**src/rtl/jpeg_pkg.sv**
```systemverilog
// Shared constants and types for the JPEG zigzag reorder block.
// ZIGZAG_EOB_EN adds the zero-fill state used after an early end-of-block.
package jpeg_pkg;

  localparam int COEF_W = 12;
  localparam int BLK_N  = 64;
  localparam int ADDR_W = 7;   // {bank, 6-bit position}

  // Zigzag scan index -> raster index ({row, col}).
  localparam logic [5:0] ZZ_LUT [BLK_N] = '{
     0,  1,  8, 16,  9,  2,  3, 10,
    17, 24, 32, 25, 18, 11,  4,  5,
    12, 19, 26, 33, 40, 48, 41, 34,
    27, 20, 13,  6,  7, 14, 21, 28,
    35, 42, 49, 56, 57, 50, 43, 36,
    29, 22, 15, 23, 30, 37, 44, 51,
    58, 59, 52, 45, 38, 31, 39, 46,
    53, 60, 61, 54, 47, 55, 62, 63
  };

`ifdef ZIGZAG_EOB_EN
  typedef enum logic {WR_WRITE = 1'b0, WR_FILL = 1'b1} wr_state_e;
`else
  typedef enum logic {WR_WRITE = 1'b0} wr_state_e;
`endif

endpackage

```
**src/rtl/zz_buf_mem.sv**
```systemverilog
// Ping-pong coefficient store: 2 banks x 64 entries, one write port,
// one read port with a registered (1-cycle) read.
module zz_buf_mem
  import jpeg_pkg::*;
(
  input  logic              clk,
  input  logic              wr_en,
  input  logic [ADDR_W-1:0] wr_addr,
  input  logic [COEF_W-1:0] wr_data,
  input  logic              rd_en,
  input  logic [ADDR_W-1:0] rd_addr,
  output logic [COEF_W-1:0] rd_data
);

  logic [COEF_W-1:0] mem_q [2*BLK_N];
  logic [COEF_W-1:0] rd_data_q;

  // Write port.
  always_ff @(posedge clk) begin
    if (wr_en) mem_q[wr_addr] <= wr_data;
  end

  // Registered read port; contents are never reset.
  always_ff @(posedge clk) begin
    if (rd_en) rd_data_q <= mem_q[rd_addr];
  end

  assign rd_data = rd_data_q;

endmodule

```
**src/rtl/zigzag_reorder.sv**
```systemverilog
// Zigzag-to-raster coefficient reorder with ping-pong buffering.
// Writes land at their raster position; reads walk raster order.
// Define ZIGZAG_EOB_EN to add the in_eob port and zero-fill state.
module zigzag_reorder
  import jpeg_pkg::*;
(
  input  logic              clk,
  input  logic              rst,
  input  logic              in_valid,
  output logic              in_ready,
  input  logic [COEF_W-1:0] in_data,
`ifdef ZIGZAG_EOB_EN
  input  logic              in_eob,
`endif
  output logic              out_valid,
  input  logic              out_ready,
  output logic [COEF_W-1:0] out_data,
  output logic              out_last
);

  // write side
  logic [5:0]  k_q, k_d;
  logic        wbank_q, wbank_d;
  logic [1:0]  full_q, full_d;
  logic        fill_active, in_ready_int, in_hs, mem_we, blk_done;
  logic [COEF_W-1:0] mem_wdata;
  logic [ADDR_W-1:0] mem_waddr;
  // read side
  logic        rbank_q, rbank_d;
  logic [5:0]  r_q, r_d;
  logic        rd_done_q, rd_done_d;
  logic        pend_q, pend_d, pend_last_q, pend_last_d;
  logic        rd_issue, pop, last_hs;
  logic [2:0]  occ, occ_lim;
  logic [COEF_W-1:0] mem_rdata;
  // two-entry output skid: {last, data}
  logic [COEF_W:0] s0_q, s0_d, s1_q, s1_d, push_val;
  logic [1:0]  cnt_q, cnt_d, wr_idx;

`ifdef ZIGZAG_EOB_EN
  wr_state_e   state_q, state_d;
  assign fill_active  = (state_q == WR_FILL);
  assign in_ready_int = (state_q == WR_WRITE) && !full_q[wbank_q];
`else
  assign fill_active  = 1'b0;
  assign in_ready_int = !full_q[wbank_q];
`endif

  // Ready is forced low while reset is held.
  assign in_ready  = rst & in_ready_int;
  assign in_hs     = in_valid & in_ready;
  assign mem_we    = in_hs | fill_active;
  assign mem_wdata = fill_active ? '0 : in_data;
  assign mem_waddr = {wbank_q, ZZ_LUT[k_q]};
  assign blk_done  = mem_we && (k_q == 6'd63);

  assign out_valid = (cnt_q != 2'd0);
  assign out_data  = s0_q[COEF_W-1:0];
  assign out_last  = s0_q[COEF_W] & out_valid;
  assign pop       = out_valid & out_ready;
  assign last_hs   = pop & s0_q[COEF_W];
  assign push_val  = {pend_last_q, mem_rdata};

  // Only issue a read when the skid plus in-flight read leave room for it.
  assign occ      = {1'b0, cnt_q} + {2'b00, pend_q};
  assign occ_lim  = 3'd2 + {2'b00, pop};
  assign rd_issue = full_q[rbank_q] && !rd_done_q && (occ < occ_lim);

  zz_buf_mem u_mem (
    .clk     (clk),
    .wr_en   (mem_we),
    .wr_addr (mem_waddr),
    .wr_data (mem_wdata),
    .rd_en   (rd_issue),
    .rd_addr ({rbank_q, r_q}),
    .rd_data (mem_rdata)
  );

  // Write counter, bank select and (optional) zero-fill state.
  always_comb begin
    k_d     = k_q;
    wbank_d = wbank_q;
    if (mem_we) begin
      k_d = k_q + 6'd1;
      if (blk_done) wbank_d = ~wbank_q;
    end
`ifdef ZIGZAG_EOB_EN
    state_d = state_q;
    if (fill_active && (k_q == 6'd63))          state_d = WR_WRITE;
    else if (in_hs && in_eob && (k_q != 6'd63)) state_d = WR_FILL;
`endif
  end

  // Read counter, bank flags; set and clear on one edge both apply.
  always_comb begin
    r_d         = r_q;
    rd_done_d   = rd_done_q;
    rbank_d     = rbank_q;
    pend_d      = rd_issue;
    pend_last_d = rd_issue && (r_q == 6'd63);
    full_d      = full_q;
    if (rd_issue) begin
      r_d = r_q + 6'd1;
      if (r_q == 6'd63) rd_done_d = 1'b1;
    end
    if (last_hs) begin
      rd_done_d       = 1'b0;
      rbank_d         = ~rbank_q;
      full_d[rbank_q] = 1'b0;
    end
    if (blk_done) full_d[wbank_q] = 1'b1;
  end

  // Skid update: pop shifts the head, then returning read data lands behind.
  always_comb begin
    s0_d   = s0_q;
    s1_d   = s1_q;
    if (pop) s0_d = s1_q;
    wr_idx = cnt_q - {1'b0, pop};
    if (pend_q) begin
      if (wr_idx == 2'd0) s0_d = push_val;
      else                s1_d = push_val;
    end
    cnt_d = cnt_q + {1'b0, pend_q} - {1'b0, pop};
  end

  // Write-side state registers.
  always_ff @(posedge clk or negedge rst) begin
    if (!rst) begin
      k_q     <= '0;
      wbank_q <= 1'b0;
`ifdef ZIGZAG_EOB_EN
      state_q <= WR_WRITE;
`endif
    end else begin
      k_q     <= k_d;
      wbank_q <= wbank_d;
`ifdef ZIGZAG_EOB_EN
      state_q <= state_d;
`endif
    end
  end

  // Read-side and bank-flag registers.
  always_ff @(posedge clk or negedge rst) begin
    if (!rst) begin
      full_q      <= 2'b00;
      rbank_q     <= 1'b0;
      r_q         <= '0;
      rd_done_q   <= 1'b0;
      pend_q      <= 1'b0;
      pend_last_q <= 1'b0;
    end else begin
      full_q      <= full_d;
      rbank_q     <= rbank_d;
      r_q         <= r_d;
      rd_done_q   <= rd_done_d;
      pend_q      <= pend_d;
      pend_last_q <= pend_last_d;
    end
  end

  // Output skid registers.
  always_ff @(posedge clk or negedge rst) begin
    if (!rst) begin
      s0_q  <= '0;
      s1_q  <= '0;
      cnt_q <= 2'd0;
    end else begin
      s0_q  <= s0_d;
      s1_q  <= s1_d;
      cnt_q <= cnt_d;
    end
  end

endmodule

```
**config.mk**
```make
export PLATFORM = asap7
export DESIGN_NAME = zigzag_reorder
export DESIGN_NICKNAME = d
export VERILOG_FILES = /design/src/rtl/jpeg_pkg.sv /design/src/rtl/zz_buf_mem.sv /design/src/rtl/zigzag_reorder.sv
export SDC_FILE = /design/constraint.sdc
export NUM_CORES = 2
export LEC_CHECK = 0
export ABC_AREA = 0
export BUFFER_PORTS_ARGS = -buffer_cell BUFx4_ASAP7_75t_R
export CAP_MARGIN = 10
export CORE_ASPECT_RATIO = 1.25
export CORE_MARGIN = 0.5
export CORE_UTILIZATION = 38
export CORNER = BC
export CTS_BUF_LIST = BUFx8_ASAP7_75t_R
export CTS_CLUSTER_SIZE = 16
export DETAILED_ROUTE_END_ITERATION = 16
export PLACE_DENSITY = 0.58
export SLEW_MARGIN = 15
export SYNTH_ARGS = -nofsm -noshare
export SYNTH_HDL_FRONTEND = slang
export SYNTH_SLANG_ARGS = --single-unit
```
**constraint.sdc**
```tcl
# times in ps, capacitances in fF
create_clock -name clk -period 425 [get_ports clk]
set_clock_uncertainty 20 [all_clocks]
set_input_delay 106.25 -clock clk [delete_from_list [all_inputs] [get_ports clk]]
set_output_delay 106.25 -clock clk [all_outputs]
set_load 2 [all_outputs]
```
# ---- Word-level counts from Yosys, hierarchy flattened
# Memories as Yosys holds them, arrays and structs flattened. A register that Yosys moved wholly into a read port is not among the register bits.
# Cells that the tools add are included.
dict set report totals {
  output_inout_bits 15
  n_memories 2
  mem_bits_rw 1536
  register_bits 47
  mem_bits_ro 384
  inputBits 16
  latchBits 0
}
# name words width rd rd_clocked_by_memory_dff wr line_no
set mem_list {}
lappend mem_list {u_mem.mem_q 128 12 1 1 1 zz_buf_mem.sv:15} ;# logic [COEF_W-1:0] mem_q [2*BLK_N];
lappend mem_list {{(name not given)} 64 6 1 0 0 zigzag_reorder.sv:54} ;# assign mem_waddr = {wbank_q, ZZ_LUT[k_q]};
dict set report op_classes {
  mul 0
  reduce_logical 15
  n_div 0
  shift 0
  bitwise_logic 12
  n_lt_le_gt_ge 6
  n_addsub 7
  mux 20
  n_eq_ne 2
}
# cell count
set op_table {}
lappend op_table {{13-bit 2-to-1 mux} 3}
lappend op_table {{6-bit by 1-bit adder with 6-bit output (second input constant)} 2}
lappend op_table {{6-bit equality test (second input constant)} 2}
lappend op_table {{6-bit 2-to-1 mux} 2}
lappend op_table {{1-bit 2-to-1 mux} 11}
lappend op_table {{7-bit greater-or-equal comparator (second input constant)} 1}
lappend op_table {{6-bit inverter with 7-bit output} 1}
lappend op_table {{1-bit logical AND} 6}
lappend op_table {{2-bit AND reduction} 3}
lappend op_table {{2-bit nonzero test} 3}
lappend op_table {{1-bit bitwise AND} 5}
lappend op_table {{1-bit by 2-bit < comparator with 1-bit output (second input constant)} 2}
lappend op_table {{2-bit 2-to-1 mux} 2}
lappend op_table {{2-bit by 1-bit subtractor with 2-bit output} 2}
lappend op_table {{2-bit by 1-bit adder with 3-bit output} 1}
lappend op_table {{2-bit by 1-bit adder with 3-bit output (first input constant)} 1}
lappend op_table {{3-bit < comparator} 1}
lappend op_table {{1-bit inverter} 3}
lappend op_table {{2-bit by 1-bit adder with 2-bit output} 1}
lappend op_table {{2-bit bitwise AND} 1}
lappend op_table {{1-bit demux with 1-bit select} 2}
lappend op_table {{1-bit greater-or-equal comparator (second input constant)} 2}
lappend op_table {{1-bit zero test} 2}
lappend op_table {{2-bit zero test} 1}
lappend op_table {{2 further kinds} 2}

# ---- Logic depth before layout (Yosys ltp)
dict set report depth {
  depth_word 9
  ltp_mapped 14
}

# ---- Hierarchy
# A second synthesis with hierarchy kept.
dict set report hier_totals {
  hier_cells 8371
  hier_area_um2 1081.632
}
# module area_per_inst_um2 seq_area_each_um2 n_inst cells_per_inst
set modules_own_cells {}
lappend modules_own_cells {zz_buf_mem 1037.702 451.397 1 8048}
lappend modules_own_cells {zigzag_reorder 43.930 17.817 1 323}

# ---- Least setup slack after synthesis
# OpenSTA, ideal clock, no wires.
dict set report synth_timing {
  path_type {input-to-reg}
  startpoint {input out_ready}
  endpoint {register u_mem.rd_data_q[5] (netlist: u_mem.rd_data[5]), read port of u_mem.mem_q}
  setup_slack_ps 87.3
  t_arrival_ps 302.4
  path_stages 10
  path_buffers 4
  path_cell_list {BUFx2 > OA21x2 > OR2x2 > BUFx2 > NAND2x1 > BUFx2 > INVx1 > BUFx2 > NAND2x1 > OA222x2}
}
dict set report synth_between {
  elab_chain_cells 4
}
# item line_no
set synth_rtl {}
lappend synth_rtl {{from (decl)} zigzag_reorder.sv:16} ;# input logic out_ready,
lappend synth_rtl {{1-bit bitwise AND} zigzag_reorder.sv:60} ;# assign pop = out_valid & out_ready;
lappend synth_rtl {{2-bit by 1-bit adder with 3-bit output} zigzag_reorder.sv:66} ;# assign occ_lim = 3'd2 + {2'b00, pop};
lappend synth_rtl {{3-bit < comparator} zigzag_reorder.sv:67} ;# assign rd_issue = full_q[rbank_q] && !rd_done_q && (occ < occ_lim);
lappend synth_rtl {{1-bit logical AND} zigzag_reorder.sv:67}
lappend synth_rtl {{net pend_d} zigzag_reorder.sv:32} ;# logic pend_q, pend_d, pend_last_q, pend_last_d;
lappend synth_rtl {{to (decl)} zz_buf_mem.sv:16} ;# logic [COEF_W-1:0] rd_data_q;
# The timed path passes the listed nets, and every way through them passes these cells.
# A chain may end at the register's enable or synchronous reset.

# ---- Final worst setup path
dict set report layout_timing {
  startpoint {register k_q[1]}
  endpoint {memory u_mem.mem_q[92][10]}
}
dict set report layout_between {
  elab_chain_cells 4
}
# item line_no
set layout_rtl {}
lappend layout_rtl {{from (decl)} zigzag_reorder.sv:22} ;# logic [5:0] k_q, k_d;
lappend layout_rtl {{from (signal assigned)} zigzag_reorder.sv:136} ;# k_q <= k_d;
lappend layout_rtl {{6-bit inverter with 7-bit output (not written as such)} zigzag_reorder.sv:54}
lappend layout_rtl {{memory read 64 x 6 bit} n/a}
lappend layout_rtl {{6-bit 2-to-1 mux (not written as such) (2 in a row)} zigzag_reorder.sv:54}
lappend layout_rtl {{to (decl)} zz_buf_mem.sv:15}
# Every way passes these cells. The select of a mux whose other input is x is not followed.

==> flow_summary.json <==
{
  "status": "completed",
  "holdBufCountCts": 0,
  "grt_use_total_pct": 11.0,
  "maxCapViolCount": 0,
  "wirelength_um": 28600,
  "synthSimpleGateAreaFrac_pct": 23.7,
  "cts_buffers": 185,
  "clkTransAtPathRegs_ps": 13,
  "post_drt_wl_per_cell_um": 3.10,
  "setup_violations": 0,
  "cellLeakagePower_nw": 775,
  "ctsResizeCount": 0,
  "final_cell_mix": "NAND2x1, DFFHQNx1, OA21x2, INVx1, OA211x2",
  "synth_comb_area_leader": "compound AO/OA/AOI/OAI gates",
  "cts_buffer_depth": 4,
  "die_y_um": 61.5,
  "tns_ps": 0,
  "drtIter0Drc": 1855,
  "antenna_cells": 0,
  "required_ps": 489,
  "ys_ff_latch": 1595,
  "via_per_inst": 8.28,
  "drtAntennaViolNets": 0,
  "synth_xor_area_share_pct": 0.187,
  "overflow": 0,
  "synth_ff_type": "DFFHQNx1",
  "cp_slowest_cell": "INVx2",
  "synthCells": 8835,
  "start_util_pct": 38.2,
  "maxSlewViolCount": 0,
  "crit_family": "simple AND/OR/NAND/NOR gates",
  "die_w_um": 49.4,
  "endpoint_kind": "register",
  "grt_max_degree": 92,
  "areaGrowthSynthToFinish_pct": 2.47,
  "clock_sinks": 1595,
  "post-route-min-period_ps": 416,
  "worst_pin_slew_ps": 248,
  "layout.nets": 8553,
  "min_delay_path_depth": 1,
  "clk_latency_ps": 97,
  "drive_gt1_share_pct": 29.3,
  "ios": 31,
  "synth_area_per_cell_um2": 0.126,
  "hold_viol": 0,
  "yosysSeqAreaShare_pct": 42.2,
  "ir_drop_v": 0.00923,
  "h-tree-depth": 4,
  "postSynth.asyncResetShare_pct": 2.95,
  "synth_compound_area_share_pct": 24.1,
  "io_buffers": 30,
  "fmaxAchievable_mhz": 2400,
  "synth_area_leader_cell": "DFFHQNx1",
  "r2r_cells": 11,
  "place.gp.congestion": 0.587,
  "design.core.area_um2": 2910,
  "grt_pass1_wl_um": 41100,
  "worstPathCellList": "BUFx6f, INVx2, AND2x2, AND5x1, AOI21x1, AND2x2, BUFx6f, OR4x1, BUFx3, NAND2x1, OA21x2",
  "crit_cells": 11,
  "path_buf_inv": 4,
  "synth_top_area_share_pct": 40.6,
  "rsz0062_at_grt": "false",
  "drc": 0,
  "core.rowCount": 223,
  "max_stage_delay_ps": 42,
  "slew-limit-headroom_pct": 22.5,
  "synth.cell_area_um2": 1110,
  "p_per_area_nw_per_um2": 20400,
  "hold_class": "register to register",
  "ys_warn_count": 1,
  "layout_commonest_cell": "NAND2x1",
  "arrival_ps": 480,
  "critPathKind": "register to register",
  "fp.dieArea_um2": 3040,
  "path_max_fanout": 32,
  "cts_tree": "built",
  "synthTopCellsByArea": "DFFHQNx1, NAND2x1, OA21x2",
  "vias": 76320,
  "utilization_pct": 39.2,
  "first_pass_iters": 5,
  "postCtsSetupRepairBufs": 0,
  "cts_root_buffer": "BUFx8",
  "min_period_over_period_pct": 97.9,
  "synth_cell_type_count": 48,
  "synthAdderAreaFrac_pct": 0.0118,
  "cp-start-kind": "register",
  "place_hpwl_um": 18100,
  "grt_pass1_vias": 65989
}
-- flip-flops by register name, indices dropped and copies added (netlist names) --
name           cells
u_mem.rd_data     12
cnt_q              2
u_mem.mem_q     1536
k_q                6
rd_done_q          1
full_q             2
s1_q              13
wbank_q            1
r_q                6
rbank_q            1
pend_last_q        1
s0_q              13
pend_q             1
-- cell type report --
cell class	instances	area, µm²
Clock buffer	219	38.3
Clock inverter	92	4.29
Fill cell	13748	1770
Inverter	772	33.9
Multi-Input combinational cell	5536	535
Sequential cell	1595	469
Tap cell	558	16.3
Tie cell	47	2.06
Timing Repair Buffer	400	41.4
-- through the flow --
step                      hold WS [ps]  setup slack, ps  power (mW)  cell area (µm²)  instances
final                             15.3             8.86        23.3             1140       9219
after CTS                         3.42             22.8        23.3             1140       9217
after detailed placement          15.0             22.3        19.0             1100       8906
after floorplan                   14.0             87.3        17.2             1110       8881
after global placement            14.9             25.0        18.9             1100       8906
after global routing              7.41             7.19        23.9             1140       9219
-- where the power goes --
group | switching, mW | total (mW) | internal, mW
combinational | 5.45 | 10.3 | 4.85
sequential | 0.848 | 8.57 | 7.72
clock | 2.07 | 4.44 | 2.37
total | 8.36 | 23.3 | 14.9
-- cell families after synthesis --
kind of cell | count (synthesis)
AND/OR/NAND/NOR | 2957
AO/OA/AOI/OAI | 2565
buffers and inverters | 1703
flip-flops | 1595
XOR/XNOR | 13
adder cells (fa/ha/maj) | 1
other | 1
-- per-layer routing --
layer  up-vias  global-route usage [%]  wire length, µm
M4         420                    2.37             2610
M7           -                  0.0453               13
M3        3925                    23.2            14200
M5           4                    1.84              650
M2       43363                    25.8            11100
M1       28606                       -                -
M6           2                       0                1
-- cells in the mapped netlist, drive strengths merged, types with 3 or more instances --
master and number:
NAND2 1849, DFFHQN 1548, OA21 1036, BUF 931, INV 772, OA211 742
AO21 649, NOR2 550, OR3 156, OR4 117, AND3 116, OR5 91
DFFASRHQN 47, OAI21 35, AND2 34, AOI21 22, OA33 20, AND4 18
AO33 18, OR2 13, XNOR2 12, AO221 10, NOR3 8, AO32 5
OA31 5, AO22 4, AO31 4, OA22 4, AND5 3, OA222 3
-- final timing paths --
check	start	endpoint	slack [ps]
max reg2reg	k_q[1]$_DFFE_PN0P_	u_mem.mem_q[92][10]$_DFFE_PP_	9
min reg2reg	u_mem.mem_q[22][8]$_DFFE_PP_	u_mem.mem_q[22][8]$_DFFE_PP_	15
max	k_q[1]$_DFFE_PN0P_	u_mem.mem_q[92][10]$_DFFE_PP_	9
min in group asynchronous	rst	k_q[3]$_DFFE_PN0P_	18
min	u_mem.mem_q[22][8]$_DFFE_PP_	u_mem.mem_q[22][8]$_DFFE_PP_	15
max in group asynchronous	rst	s0_q[6]$_DFF_PN0_	317
-- worst reg2reg max path, stage delays in order (launching register included) --
cell	delay (ps)
DFFASRHQNx1	42
BUFx6f	21
INVx2	58
AND2x2	29
AND5x1	32
AOI21x1	10
AND2x2	38
BUFx6f	29
OR4x1	39
BUFx3	24
NAND2x1	44
OA21x2	18
Power figures use the tool's default switching activity.
